`config.mk`:
```
export PLATFORM = asap7
export DESIGN_NAME = countdown_timer
export DESIGN_NICKNAME = d
export VERILOG_FILES = /design/src/rtl/countdown_timer_pkg.sv /design/src/rtl/countdown_timer.sv
export SDC_FILE = /design/constraint.sdc
export NUM_CORES = 1
export LEC_CHECK = 0
export BUFFER_PORTS_ARGS = -buffer_cell BUFx2_ASAP7_75t_R
export CAP_MARGIN = 10
export CORE_AREA = 1.2 1.2 5.3 5.5
export CORNER = BC
export DETAILED_ROUTE_END_ITERATION = 7
export DIE_AREA = 0 0 6.5 6.7
export GPL_TIMING_DRIVEN = 0
export HOLD_SLACK_MARGIN = 6.0
export PLACE_DENSITY_LB_ADDON = 0.1
export SETUP_SLACK_MARGIN = 40.0
export SLEW_MARGIN = 20
export SYNTH_ARGS = -nofsm -noshare
export SYNTH_HDL_FRONTEND = slang
export SYNTH_SLANG_ARGS = --single-unit
export TNS_END_PERCENT = 100
```
`constraint.sdc`:
```
# times in ps, capacitances in fF
create_clock -name clock -period 130 [get_ports clock]
set_input_delay 19.5 -clock clock [delete_from_list [all_inputs] [get_ports clock]]
set_output_delay 19.5 -clock clock [all_outputs]
set_load 3 [all_outputs]
```
`src/rtl/countdown_timer_pkg.sv`:
```
// Shared timer package.
// Holds the controller state encoding and the default seconds-count width,
// so the timer and anything observing its state agree on both.
package countdown_timer_pkg;

    // Default bit width of the seconds count.
    localparam int TIMER_WIDTH_DEFAULT = 4;

    // IDLE     : nothing to count, remaining holds its last value
    // LOAD     : one-cycle settle after a start; the divider is being re-phased
    // COUNTING : decrementing remaining on each one-second tick
    typedef enum logic [1:0] {
        IDLE     = 2'd0,
        LOAD     = 2'd1,
        COUNTING = 2'd2
    } timer_state_e;

endpackage : countdown_timer_pkg

```
`src/rtl/countdown_timer.sv`:
```
// countdown_timer
// Seconds countdown controller. It sits beside a 1 Hz divider: div_restart
// feeds the divider's start input, and the divider's tick comes back as
// one_hz_enable. Every output is registered.
//
// Ports
//   clock         : system clock, rising edge
//   reset         : synchronous active-high reset, beats start_timer
//   start_timer   : one-cycle request to load value and begin counting
//   value         : countdown length in seconds, sampled with start_timer
//   one_hz_enable : one-cycle-per-second tick from the divider
//   div_restart   : one-cycle pulse that re-zeroes the divider phase
//   busy          : high while counting
//   remaining     : seconds left
//   expired       : one-cycle pulse when the count reaches zero
module countdown_timer
    import countdown_timer_pkg::*;
#(
    parameter int WIDTH = TIMER_WIDTH_DEFAULT
) (
    input  logic             clock,
    input  logic             reset,
    input  logic             start_timer,
    input  logic [WIDTH-1:0] value,
    input  logic             one_hz_enable,
    output logic             div_restart,
    output logic             busy,
    output logic [WIDTH-1:0] remaining,
    output logic             expired
);

    timer_state_e     state, state_nxt;
    logic [WIDTH-1:0] remaining_nxt;
    logic             expired_nxt;
    logic             div_restart_nxt;
    logic             busy_nxt;

    // State and registered outputs.
    always_ff @(posedge clock) begin
        if (reset) begin
            state       <= IDLE;
            remaining   <= '0;
            busy        <= 1'b0;
            expired     <= 1'b0;
            div_restart <= 1'b0;
        end else begin
            state       <= state_nxt;
            remaining   <= remaining_nxt;
            busy        <= busy_nxt;
            expired     <= expired_nxt;
            div_restart <= div_restart_nxt;
        end
    end

    // Next state and next output values.
    always_comb begin
        state_nxt       = state;
        remaining_nxt   = remaining;
        expired_nxt     = 1'b0;
        div_restart_nxt = 1'b0;

        if (start_timer) begin
            // A start always wins: reload, drop any tick, and re-phase the
            // divider so the first second is a full second.
            state_nxt       = LOAD;
            remaining_nxt   = value;
            div_restart_nxt = 1'b1;
        end else begin
            case (state)
                LOAD: begin
                    // Any tick seen here is a stale one from the old divider
                    // phase, so it is deliberately not looked at.
                    if (remaining != '0) begin
                        state_nxt = COUNTING;
                    end else begin
                        state_nxt   = IDLE;
                        expired_nxt = 1'b1;
                    end
                end
                COUNTING: begin
                    if (one_hz_enable) begin
                        if (remaining > WIDTH'(1)) begin
                            remaining_nxt = remaining - WIDTH'(1);
                        end else begin
                            // Last second: finish at zero instead of
                            // decrementing, so the count can never wrap.
                            remaining_nxt = '0;
                            expired_nxt   = 1'b1;
                            state_nxt     = IDLE;
                        end
                    end
                end
                default: ;
            endcase
        end

        busy_nxt = (state_nxt == COUNTING);
    end

endmodule : countdown_timer

```
# Word level (Yosys, flattened, before mapping)
# Index checks and enable logic that the tools add are counted.
# word_totals
reg_bits,9
output_inout_bits,7
# classes
n_addsub,1
magnitude_cmp,1
eq_ne,3
n_mux,14
reduce_logical,5
# ops
cell,n
4-bit two-way mux,4
2-bit two-way mux,4
"2-bit equality test, second input constant",2
"4-bit by 1-bit > comparator with 1-bit output, second input constant",1
1-bit two-way mux,4
2-bit one-hot mux with 2 select lines,1
2-bit nonzero test,2
4-bit nonzero test,1
"4-bit by 1-bit subtractor with 4-bit output, second input constant",1
"2-bit by 1-bit equality test with 1-bit output, second input constant",1
1-bit one-hot mux with 2 select lines,1
2-bit AND reduction,1
2-bit OR reduction,1

# Depth between registers and ports, before layout
# Gate-level depths: netlist of the first run.
# logic_depth
depth_word,6
ltp_mapped,5
mapped_depth_nobuf,4

# Worst setup path after synthesis of the first run
# OpenSTA, ideal clock, no wires.
# synth_timing
path_type,flip-flop to flip-flop
start,register remaining[1]
end,register remaining[0]
setup_time_ps,14.2
arrival_ps,136.1
path_slack_ps,-20.3
stages_incl_launch_ff,5
synth_period_minus_slack_ps,150.3
cell_sequence,DFFHQNx1 -> AND3x2 -> OR5x1 -> OA211x2 -> AOI211x1
# synth_via
elab_chain_cells,5
# synth_rtl
item,line,text
start: declaration,countdown_timer.sv:28,"output logic [WIDTH-1:0] remaining,"
start signal: assignment,countdown_timer.sv:48,remaining <= remaining_nxt;
4-bit by 1-bit > comparator with 1-bit output,countdown_timer.sv:82,if (remaining > WIDTH'(1)) begin
4-bit two-way mux,countdown_timer.sv:82,
4-bit two-way mux,countdown_timer.sv:81,if (one_hz_enable) begin
4-bit two-way mux,countdown_timer.sv:69,case (state)
4-bit two-way mux,countdown_timer.sv:62,if (start_timer) begin
# No other way between the ends. The select of a mux whose other input is x is not followed.
# A chain may end at the register's enable or synchronous reset.

# Final worst setup path of the first run
# layout_timing
start,register remaining[2]
end,register remaining[0]
# Same word-level chain as after synthesis.

==> impl_metrics.ini, run 1 <==
[floorplan]
die_x_um = 6.50
rows = 15
die_area_um2 = 43.6
core_um2 = 16.4
ioPinCount = 15
start_util_pct = 42.1
die_h_um = 6.70

[logic_synthesis]
yosysWarnings = 1
synthCells = 58
synth_common_cells = INVx1 (13), DFFHQNx1 (9), AND3x1 (5)
ys_ff_latch = 9
synth_ff_type = DFFHQNx1
synth_async_sr_flop_share_pct = 0
netlist_area_um2 = 6.91
synth.yosys.seq_area_share_pct = 38.0
synth_nets = 66
synth_area_per_cell_um2 = 0.119
synth.most_common_cell = INVx1
yosysTopAreaCell = DFFHQNx1
synth_cell_types = 21
synth_top_cell_area_share_pct = 38.0
synth_area_leaders = DFFHQNx1 (38%), INVx1 (8.2%), OA211x2 (6.8%), AND3x1 (6.3%), OA21x2 (5.9%)

[drt]
via_per_inst = 5.04
wl_per_cell_um = 1.19
ant_nets = 0
vias = 590
drtIter0Drc = 6
drc = 0
drt_pre_antenna_iters = 3
drt_wl_total_um = 139

[sta]
setup_viol = 2
finalHoldViolCount = 0
finalCritPeriodShare_pct = 110
tightest_slew_ps = 32.1
setup_ws_ps = -13.6
final.setup_skew_ps = 1.63
hold_ws_ps = 6.51
rsz0062_at_grt = true
period_needed_ps = 144
final-max-slew-violation-count = 0
max_freq_ghz = 6.96
relSlewSlack_pct = 90.0

[critical_path]
critPathLaunchType = register
crit_arrival_ps = 162
end_kind = register
r2r_cells = 4
critical_path_class = register to register
r2r-end = remaining[0]
timing.rr.start = remaining[2]
crit_fanout = 6
critPathRequiredTime_ps = 149
worst-r2r-setup-slack_ps = -14

[min_path]
hp-class = input pin to register
min_from = value[0]
whs_path_depth = 3
whs_endpoint = remaining[0]

[final_layout]
fill_cells = 88
fin_nets = 96
drive_above_1_share_pct = 59.8
area_delta_synth_final_pct = 54.2
num_antenna_cells = 0
fin_area_um2 = 10.7
fin_cells = 117
multi_input_area_um2 = 3.62
final-seq-area_um2 = 2.65

[power]
peakVddDrop_uv = 5370
p_leak_nw = 6.88
p_per_area_nw_per_um2 = 25100
power_w = 0.000267

[placement]
dp_cells = 102
dpl_worst_slack_ps = -23.9
gp_congestion = 0.467
dp_hpwl_um = 98.6
placedInstanceArea_um2 = 8.84
numPortBuffers = 14

[grt]
grt_max_degree = 11
grt.total_usage_pct = 4.46
overflow = 0
grt_pass1_wl_um = 235
grt_pass1_vias = 543

[clock_tree]
clock_sinks = 9
htreeDepth = 1
clk_latency_ps = 29
cts.root.buffer_cell = BUFx2
numCtsBuffers = 3
clockBufferDepth = 2
cts_tree = done
cts.clk_slew.worst_paths_ps = 14

[run_status]
status = finished, violations left
violations = negative setup slack

[job]
cap_viol_max_count = 0
==> metrics by stage <==
step | TNS [ps] | utilization [%]
finish | -21.4 | 65.0
detailed placement | -55.8 | 53.9
CTS | -18.2 | 64.0
floorplan | -32.6 | -
global route | -36.6 | 65.0
global placement | -58.9 | 53.9
==> sequential cells by signal (all words and copies together), names as in the netlist <==
register	count
busy	1
state	2
remaining	4
expired	1
div_restart	1
==> worst max-delay path, stage by stage, from the launching register on <==
cell and delay, ps:
DFFHQNx1 40, AND3x2 22, OR5x1 33, OA211x2 27, AOI211x1 10
==> cell families after synthesis <==
logic type	after synthesis	share of synthesized area, %
AO/OA/AOI/OAI	16	27.0
AND/OR/NAND/NOR	16	21.3
buffers and inverters	16	11.4
flip-flops	9	38.0
XOR/XNOR	1	2.32
==> layout make-up <==
type / count / share of cell area, %
Clock buffer: 4 / 2.74
Sequential cell: 9 / 24.9
Timing Repair Buffer: 25 / 21.9
Tap cell: 30 / 8.21
Buffer: 2 / 1.50
Multi-Input combinational cell: 33 / 33.9
Inverter: 14 / 6.84
==> power breakdown <==
group          leakage (nW)  switching [W]   total, W  internal [W]
Sequential             1.54     0.00000309   0.000113      0.000110
Combinational          5.16      0.0000334  0.0000741     0.0000407
Clock                 0.174      0.0000391  0.0000798     0.0000407
==> what timing repair did <==
action	4_1_cts	5_1_grt
pin swaps	3	3
setup endpoints to repair	15	15
gates cloned	0	0
setup buffers	8	1
hold buffers	2	0
hold endpoints to repair	2	0
gates resized for setup	19	3
==> per-layer routing <==
layer	global-route usage [%]	up-vias	wire, um
M1	-	252	-
M2	9.23	292	54
M3	7.47	40	60
M4	3.39	6	19
M5	2.06	0	4
M6	0	0	0
M7	0	-	0
==> how the worst max path moves through the flow <==
stage / cells after the start / end / startpoint / slack [ps]
finish: 4 / remaining[0] / remaining[2] / -14
global route: 4 / remaining[0] / remaining[2] / -19
CTS: 4 / remaining[0] / remaining[1] / -11
detailed placement: 4 / remaining[0] / remaining[1] / -24
global placement: 4 / remaining[0] / remaining[1] / -24
floorplan: 4 / remaining[0] / remaining[1] / -20
==> layout by cell type (no fill, tap or decap) <==
master	netlist	final
OA21x2	4	4
OR5x1	1	1
NOR2x1	2	2
AND2x2	3	3
BUFx3	1	11
AND3x4	0	1
AND4x1	1	1
OR4x1	1	1
BUFx6f	0	5
AND3x1	5	4
AOI211x1	2	2
NAND2x1	1	1
AND3x2	1	1
AOI21x1	2	2
OA211x2	4	4
XOR2x2	1	1
OR3x1	1	1
DFFHQNx1	9	7
INVx2	1	2
BUFx2	1	15
INVx1	13	9
AOI22x1	1	1
AO21x1	3	3
DFFHQNx2	0	2
INVx3	0	3
Power figures use the tool's default switching activity.
==> inputs of run 2 (changes only) <==
Settings changed: CTS_BUF_LIST set to BUFx16f_ASAP7_75t_R.
==> impl_metrics.ini, run 2 (synthesized netlist as in run 1, its figures left out) <==
[min_path]
min_from = value[1]
whs_endpoint = remaining[1]
whs_path_depth = 3
hp-class = input pin to register

[drt]
wl_m2_um = 63
route.m4.wl_um = 19
ant_nets = 0
drtIter0Drc = 13
route.m3.wl_um = 71
wl_per_cell_um = 1.33
via_per_inst = 5.31
drt_pre_antenna_iters = 2
top_layer = M5
vias = 637
drc = 0
drt_wl_total_um = 159

[power]
switching_share_pct = 20.7
seq_power_share_pct = 24.8
p_per_area_nw_per_um2 = 39400
power_w = 0.000463
intPower_w = 0.000367
p_leak_nw = 8.19
peakVddDrop_uv = 12700
power_switching_w = 0.0000961
clock_power_share_pct = 58.1
combinationalPowerShare_pct = 17.1

[grt]
grt_pass1_wl_um = 250
grt_pass1_vias = 575
grt.total_usage_pct = 4.73
grt_max_degree = 11
overflow = 0

[final_layout]
fill_cells = 80
num_antenna_cells = 0
multi_input_area_um2 = 3.72
fin_nets = 99
fin_area_um2 = 11.8
final_common_cell = BUFx3
fin_cells = 120
drive_above_1_share_pct = 58.9
top_register = remaining
final-seq-area_um2 = 2.64
top_regs = remaining (4), state (2)
final_cell_mix = BUFx3 (15), INVx1 (10), BUFx2 (10), DFFHQNx1 (8), BUFx6f (5)
largest_register_ffs = 4
area_delta_synth_final_pct = 70.0

[placement]
dp_hpwl_um = 98.6
dp_cells = 102
numPortBuffers = 14
dpl_worst_slack_ps = -23.9
placedInstanceArea_um2 = 8.84
gp_congestion = 0.467

[critical_path]
timing.rr.start = remaining[1]
crit_buf_inv = 1
end_kind = register
r2r-end = busy
critical_path_class = register to register
slowest_delay_ps = 43
worst-r2r-setup-slack_ps = -11
critPathRequiredTime_ps = 146
path_delay_family = flip-flops
crit_chain = AND3x4 -> BUFx3 -> AO21x1 -> NAND2x1 -> OA211x2
crit_arrival_ps = 157
slowest_stage = DFFHQNx2
r2r_cells = 5
critPathLaunchType = register
crit_fanout = 5

[sta]
final.setup_skew_ps = 1.02
relSlewSlack_pct = 89.6
period_needed_ps = 141
finalCritPeriodShare_pct = 109
final-max-slew-violation-count = 0
tightest_slew_ps = 33.3
rsz0062_at_grt = true
setup_viol = 6
max_freq_ghz = 7.09
setup_ws_ps = -11.1
timing.setup.tns_ps = -42.4
finalHoldViolCount = 0

[clock_tree]
cts.root.buffer_cell = BUFx16f
numCtsBuffers = 3
clockBufferDepth = 2
htreeDepth = 1
cts_tree = done
cts.clk_slew.worst_paths_ps = 6
clk_latency_ps = 27
clock_sinks = 9

[job]
cap_viol_max_count = 0

[floorplan]
die_area_um2 = 43.6
rows = 15
ioPinCount = 15
die_h_um = 6.70
start_util_pct = 42.1
die_x_um = 6.50
core_um2 = 16.4

[run_status]
status = finished, violations left
violations = negative setup slack
## run 2: cell types whose count changed in the layout (fill, tap and decap cells not counted), sizes merged
| cell | change |
|---|---|
| INV | +1 |
| BUF | +2 |
## run 2: what timing repair did
action | CTS | global route
setup buffers | 9 | 4
setup endpoints to repair | 15 | 15
hold buffers | 1 | 0
endpoints found under the hold margin | 2 | 0
gates resized for setup | 20 | 3
pin swaps | 4 | 5
## run 2: how the worst max path moves through the flow
stage	cells past startpoint	endpoint	startpoint
6_report	5	busy	remaining[1]
5_1_grt	5	busy	remaining[1]
4_1_cts	4	remaining[0]	remaining[1]
3_5_place_dp	4	remaining[0]	remaining[1]
3_3_place_gp	4	remaining[0]	remaining[1]
2_1_floorplan	4	remaining[0]	remaining[1]
## run 2: area by class of cell
type                    instances  share of cell area (%)
well taps                      30                    7.44
repair buffers                 28                    22.2
flip-flops and latches          9                    22.5
clock buffers                   3                    8.19
inverters                      14                    6.33
multi-input cells              33                    31.6
clock inverters                 1                   0.372
plain buffers                   2                    1.36
## run 2: power by group through the flow
stage,sequential (W),combinational (W),clock (W)
6_report,0.000115,0.0000792,0.000269
5_1_grt,0.000115,0.0000831,0.000276
4_1_cts,0.000115,0.0000747,0.000270
3_5_place_dp,0.000118,0.0000532,0
3_3_place_gp,0.000118,0.0000531,0
2_1_floorplan,0.000117,0.0000398,0
## run 2: per-stage QoR
| step | hold WS, ps | util [%] |
|---|---|---|
| global placement | 32.7 | 53.9 |
| CTS | 8.39 | 68.7 |
| global route | 9.54 | 71.6 |
| finish | 8.23 | 71.6 |
| detailed placement | 32.9 | 53.9 |
| floorplan | 15.3 | - |
## run 2: layer usage
metal  global-route usage [%]  vias to the layer above
M7                          0                        -
M4                       3.49                        6
M5                       2.06                        0
M3                       8.23                       39
M2                       9.65                      334
M6                          0                        0
M1                          -                      258
## run 2: worst min-delay path, delay by kind of cell
kind | cells | cell delay, ps
AOI/OAI and AO/OA | 2 | 13
buffers and inverters | 1 | 11
==> inputs of run 3 (changes only) <==
--- a/constraint.sdc
+++ b/constraint.sdc
@@ -4,2 +4,2 @@
 set_output_delay 19.5 -clock clock [all_outputs]
-set_load 3 [all_outputs]
+set_load 2 [all_outputs]
==> impl_metrics.ini, run 3 (synthesized netlist as in run 1, its figures left out) <==
[run_status]
status = finished, violations left
violations = negative setup slack

[final_layout]
final_cell_mix = BUFx3 (17), INVx1 (10), BUFx2 (10), DFFHQNx1 (8)
top_register = remaining
drive_above_1_share_pct = 58.9
fin_nets = 99
num_antenna_cells = 0
top_regs = remaining (4), state (2)
largest_register_ffs = 4
utilization_pct = 70.8
area_delta_synth_final_pct = 67.9
fin_area_um2 = 11.6
final_common_cell = BUFx3

[critical_path]
critPathLaunchType = register
crit_arrival_ps = 157
critical_path_class = register to register
crit_fanout = 5
end_kind = register
critPathRequiredTime_ps = 146

[sta]
timing.setup.tns_ps = -41.1
setup_ws_ps = -11.0
finalHoldViolCount = 0
rsz0062_at_grt = true
finalCritPeriodShare_pct = 108
tightest_slew_ps = 33.0
final.setup_skew_ps = 0.985
period_needed_ps = 141
final-max-slew-violation-count = 0
setup_viol = 6
relSlewSlack_pct = 89.7
max_freq_ghz = 7.09

[drt]
via_per_inst = 5.13
vias = 615
drc = 0
ant_nets = 0
drt_wl_total_um = 160
wl_per_cell_um = 1.33
drtIter0Drc = 10
drt_pre_antenna_iters = 2

[clock_tree]
cts.clk_slew.worst_paths_ps = 6
htreeDepth = 1
clk_latency_ps = 27
cts_tree = done
numCtsBuffers = 3
cts.root.buffer_cell = BUFx16f
clockBufferDepth = 2
clock_sinks = 9

[grt]
grt_max_degree = 11
overflow = 0
grt_pass1_vias = 571
grt_pass1_wl_um = 250
grt.total_usage_pct = 4.75

[floorplan]
die_area_um2 = 43.6
die_h_um = 6.70
ioPinCount = 15
rows = 15
start_util_pct = 42.1
die_x_um = 6.50
core_um2 = 16.4

[min_path]
hp-class = input pin to register

[placement]
gp_congestion = 0.467
dp_hpwl_um = 98.6
numPortBuffers = 14
placedInstanceArea_um2 = 8.84

[power]
p_leak_nw = 8.01
peakVddDrop_uv = 12700
power_w = 0.000460
p_per_area_nw_per_um2 = 39600

[job]
cap_viol_max_count = 0
==> run 3: cell types whose count changed in the layout (fill, tap and decap cells not counted) <==
cell	previous run	this run
INVx2	1	3
BUFx3	15	17
BUFx6f	5	3
INVx3	4	2
==> run 3: timing repair <==
item / in CTS / in global routing
hold buffers: 1 / 0
setup buffers: 9 / 4
endpoints found under the hold margin: 2 / 0
pin swaps: 4 / 5
endpoints found under the setup margin: 15 / 15
gates cloned: 0 / 0
gates resized for setup: 15 / 4
==> run 3: layout make-up <==
type / instances / area (um^2)
clock buffer: 3 / 0.962
tap: 30 / 0.875
multi-input combinational: 33 / 3.72
sequential: 9 / 2.64
fill: 85 / 4.80
clock inverter: 1 / 0.0437
timing repair buffer: 28 / 2.49
inverter: 14 / 0.714
buffer: 2 / 0.160
==> run 3: worst paths after layout <==
path	from	to	slack [ps]	cells after the start
setup / recovery	remaining[1]	busy	-11	5
hold / removal	value[1]	remaining[1]	9	3
setup reg to reg	remaining[1]	busy	-11	5
hold reg to reg	state[1]	state[1]	62	3
==> run 3: critical path, cell delays in order, from the launching register on <==
cell	delay, ps
DFFHQNx2	43
AND3x4	22
BUFx3	15
AO21x1	17
NAND2x1	10
OA211x2	21
==> run 3: per-stage QoR <==
step	worst slack [ps]	std cells	hold WS (ps)
floorplan	-19.6	58	15.3
global placement	-24.5	102	32.7
detailed placement	-23.9	102	32.9
CTS	-12.8	116	8.39
global route	-13.5	120	9.54
finish	-11.0	120	8.50
==> run 3: routing by layer <==
metal	GRT usage [%]	up-vias	wire, um
M6	0	0	0
M5	2.06	0	4
M4	3.39	6	20
M1	-	258	-
M2	9.82	311	64
M3	8.23	40	71
M7	0	-	0
==> run 3: where the power goes <==
part / internal, W / switching, W / total (W)
logic: 0.0000427 / 0.0000325 / 0.0000752
clock network: 0.000211 / 0.0000580 / 0.000269
registers: 0.000111 / 0.00000348 / 0.000115
total: 0.000366 / 0.0000940 / 0.000460
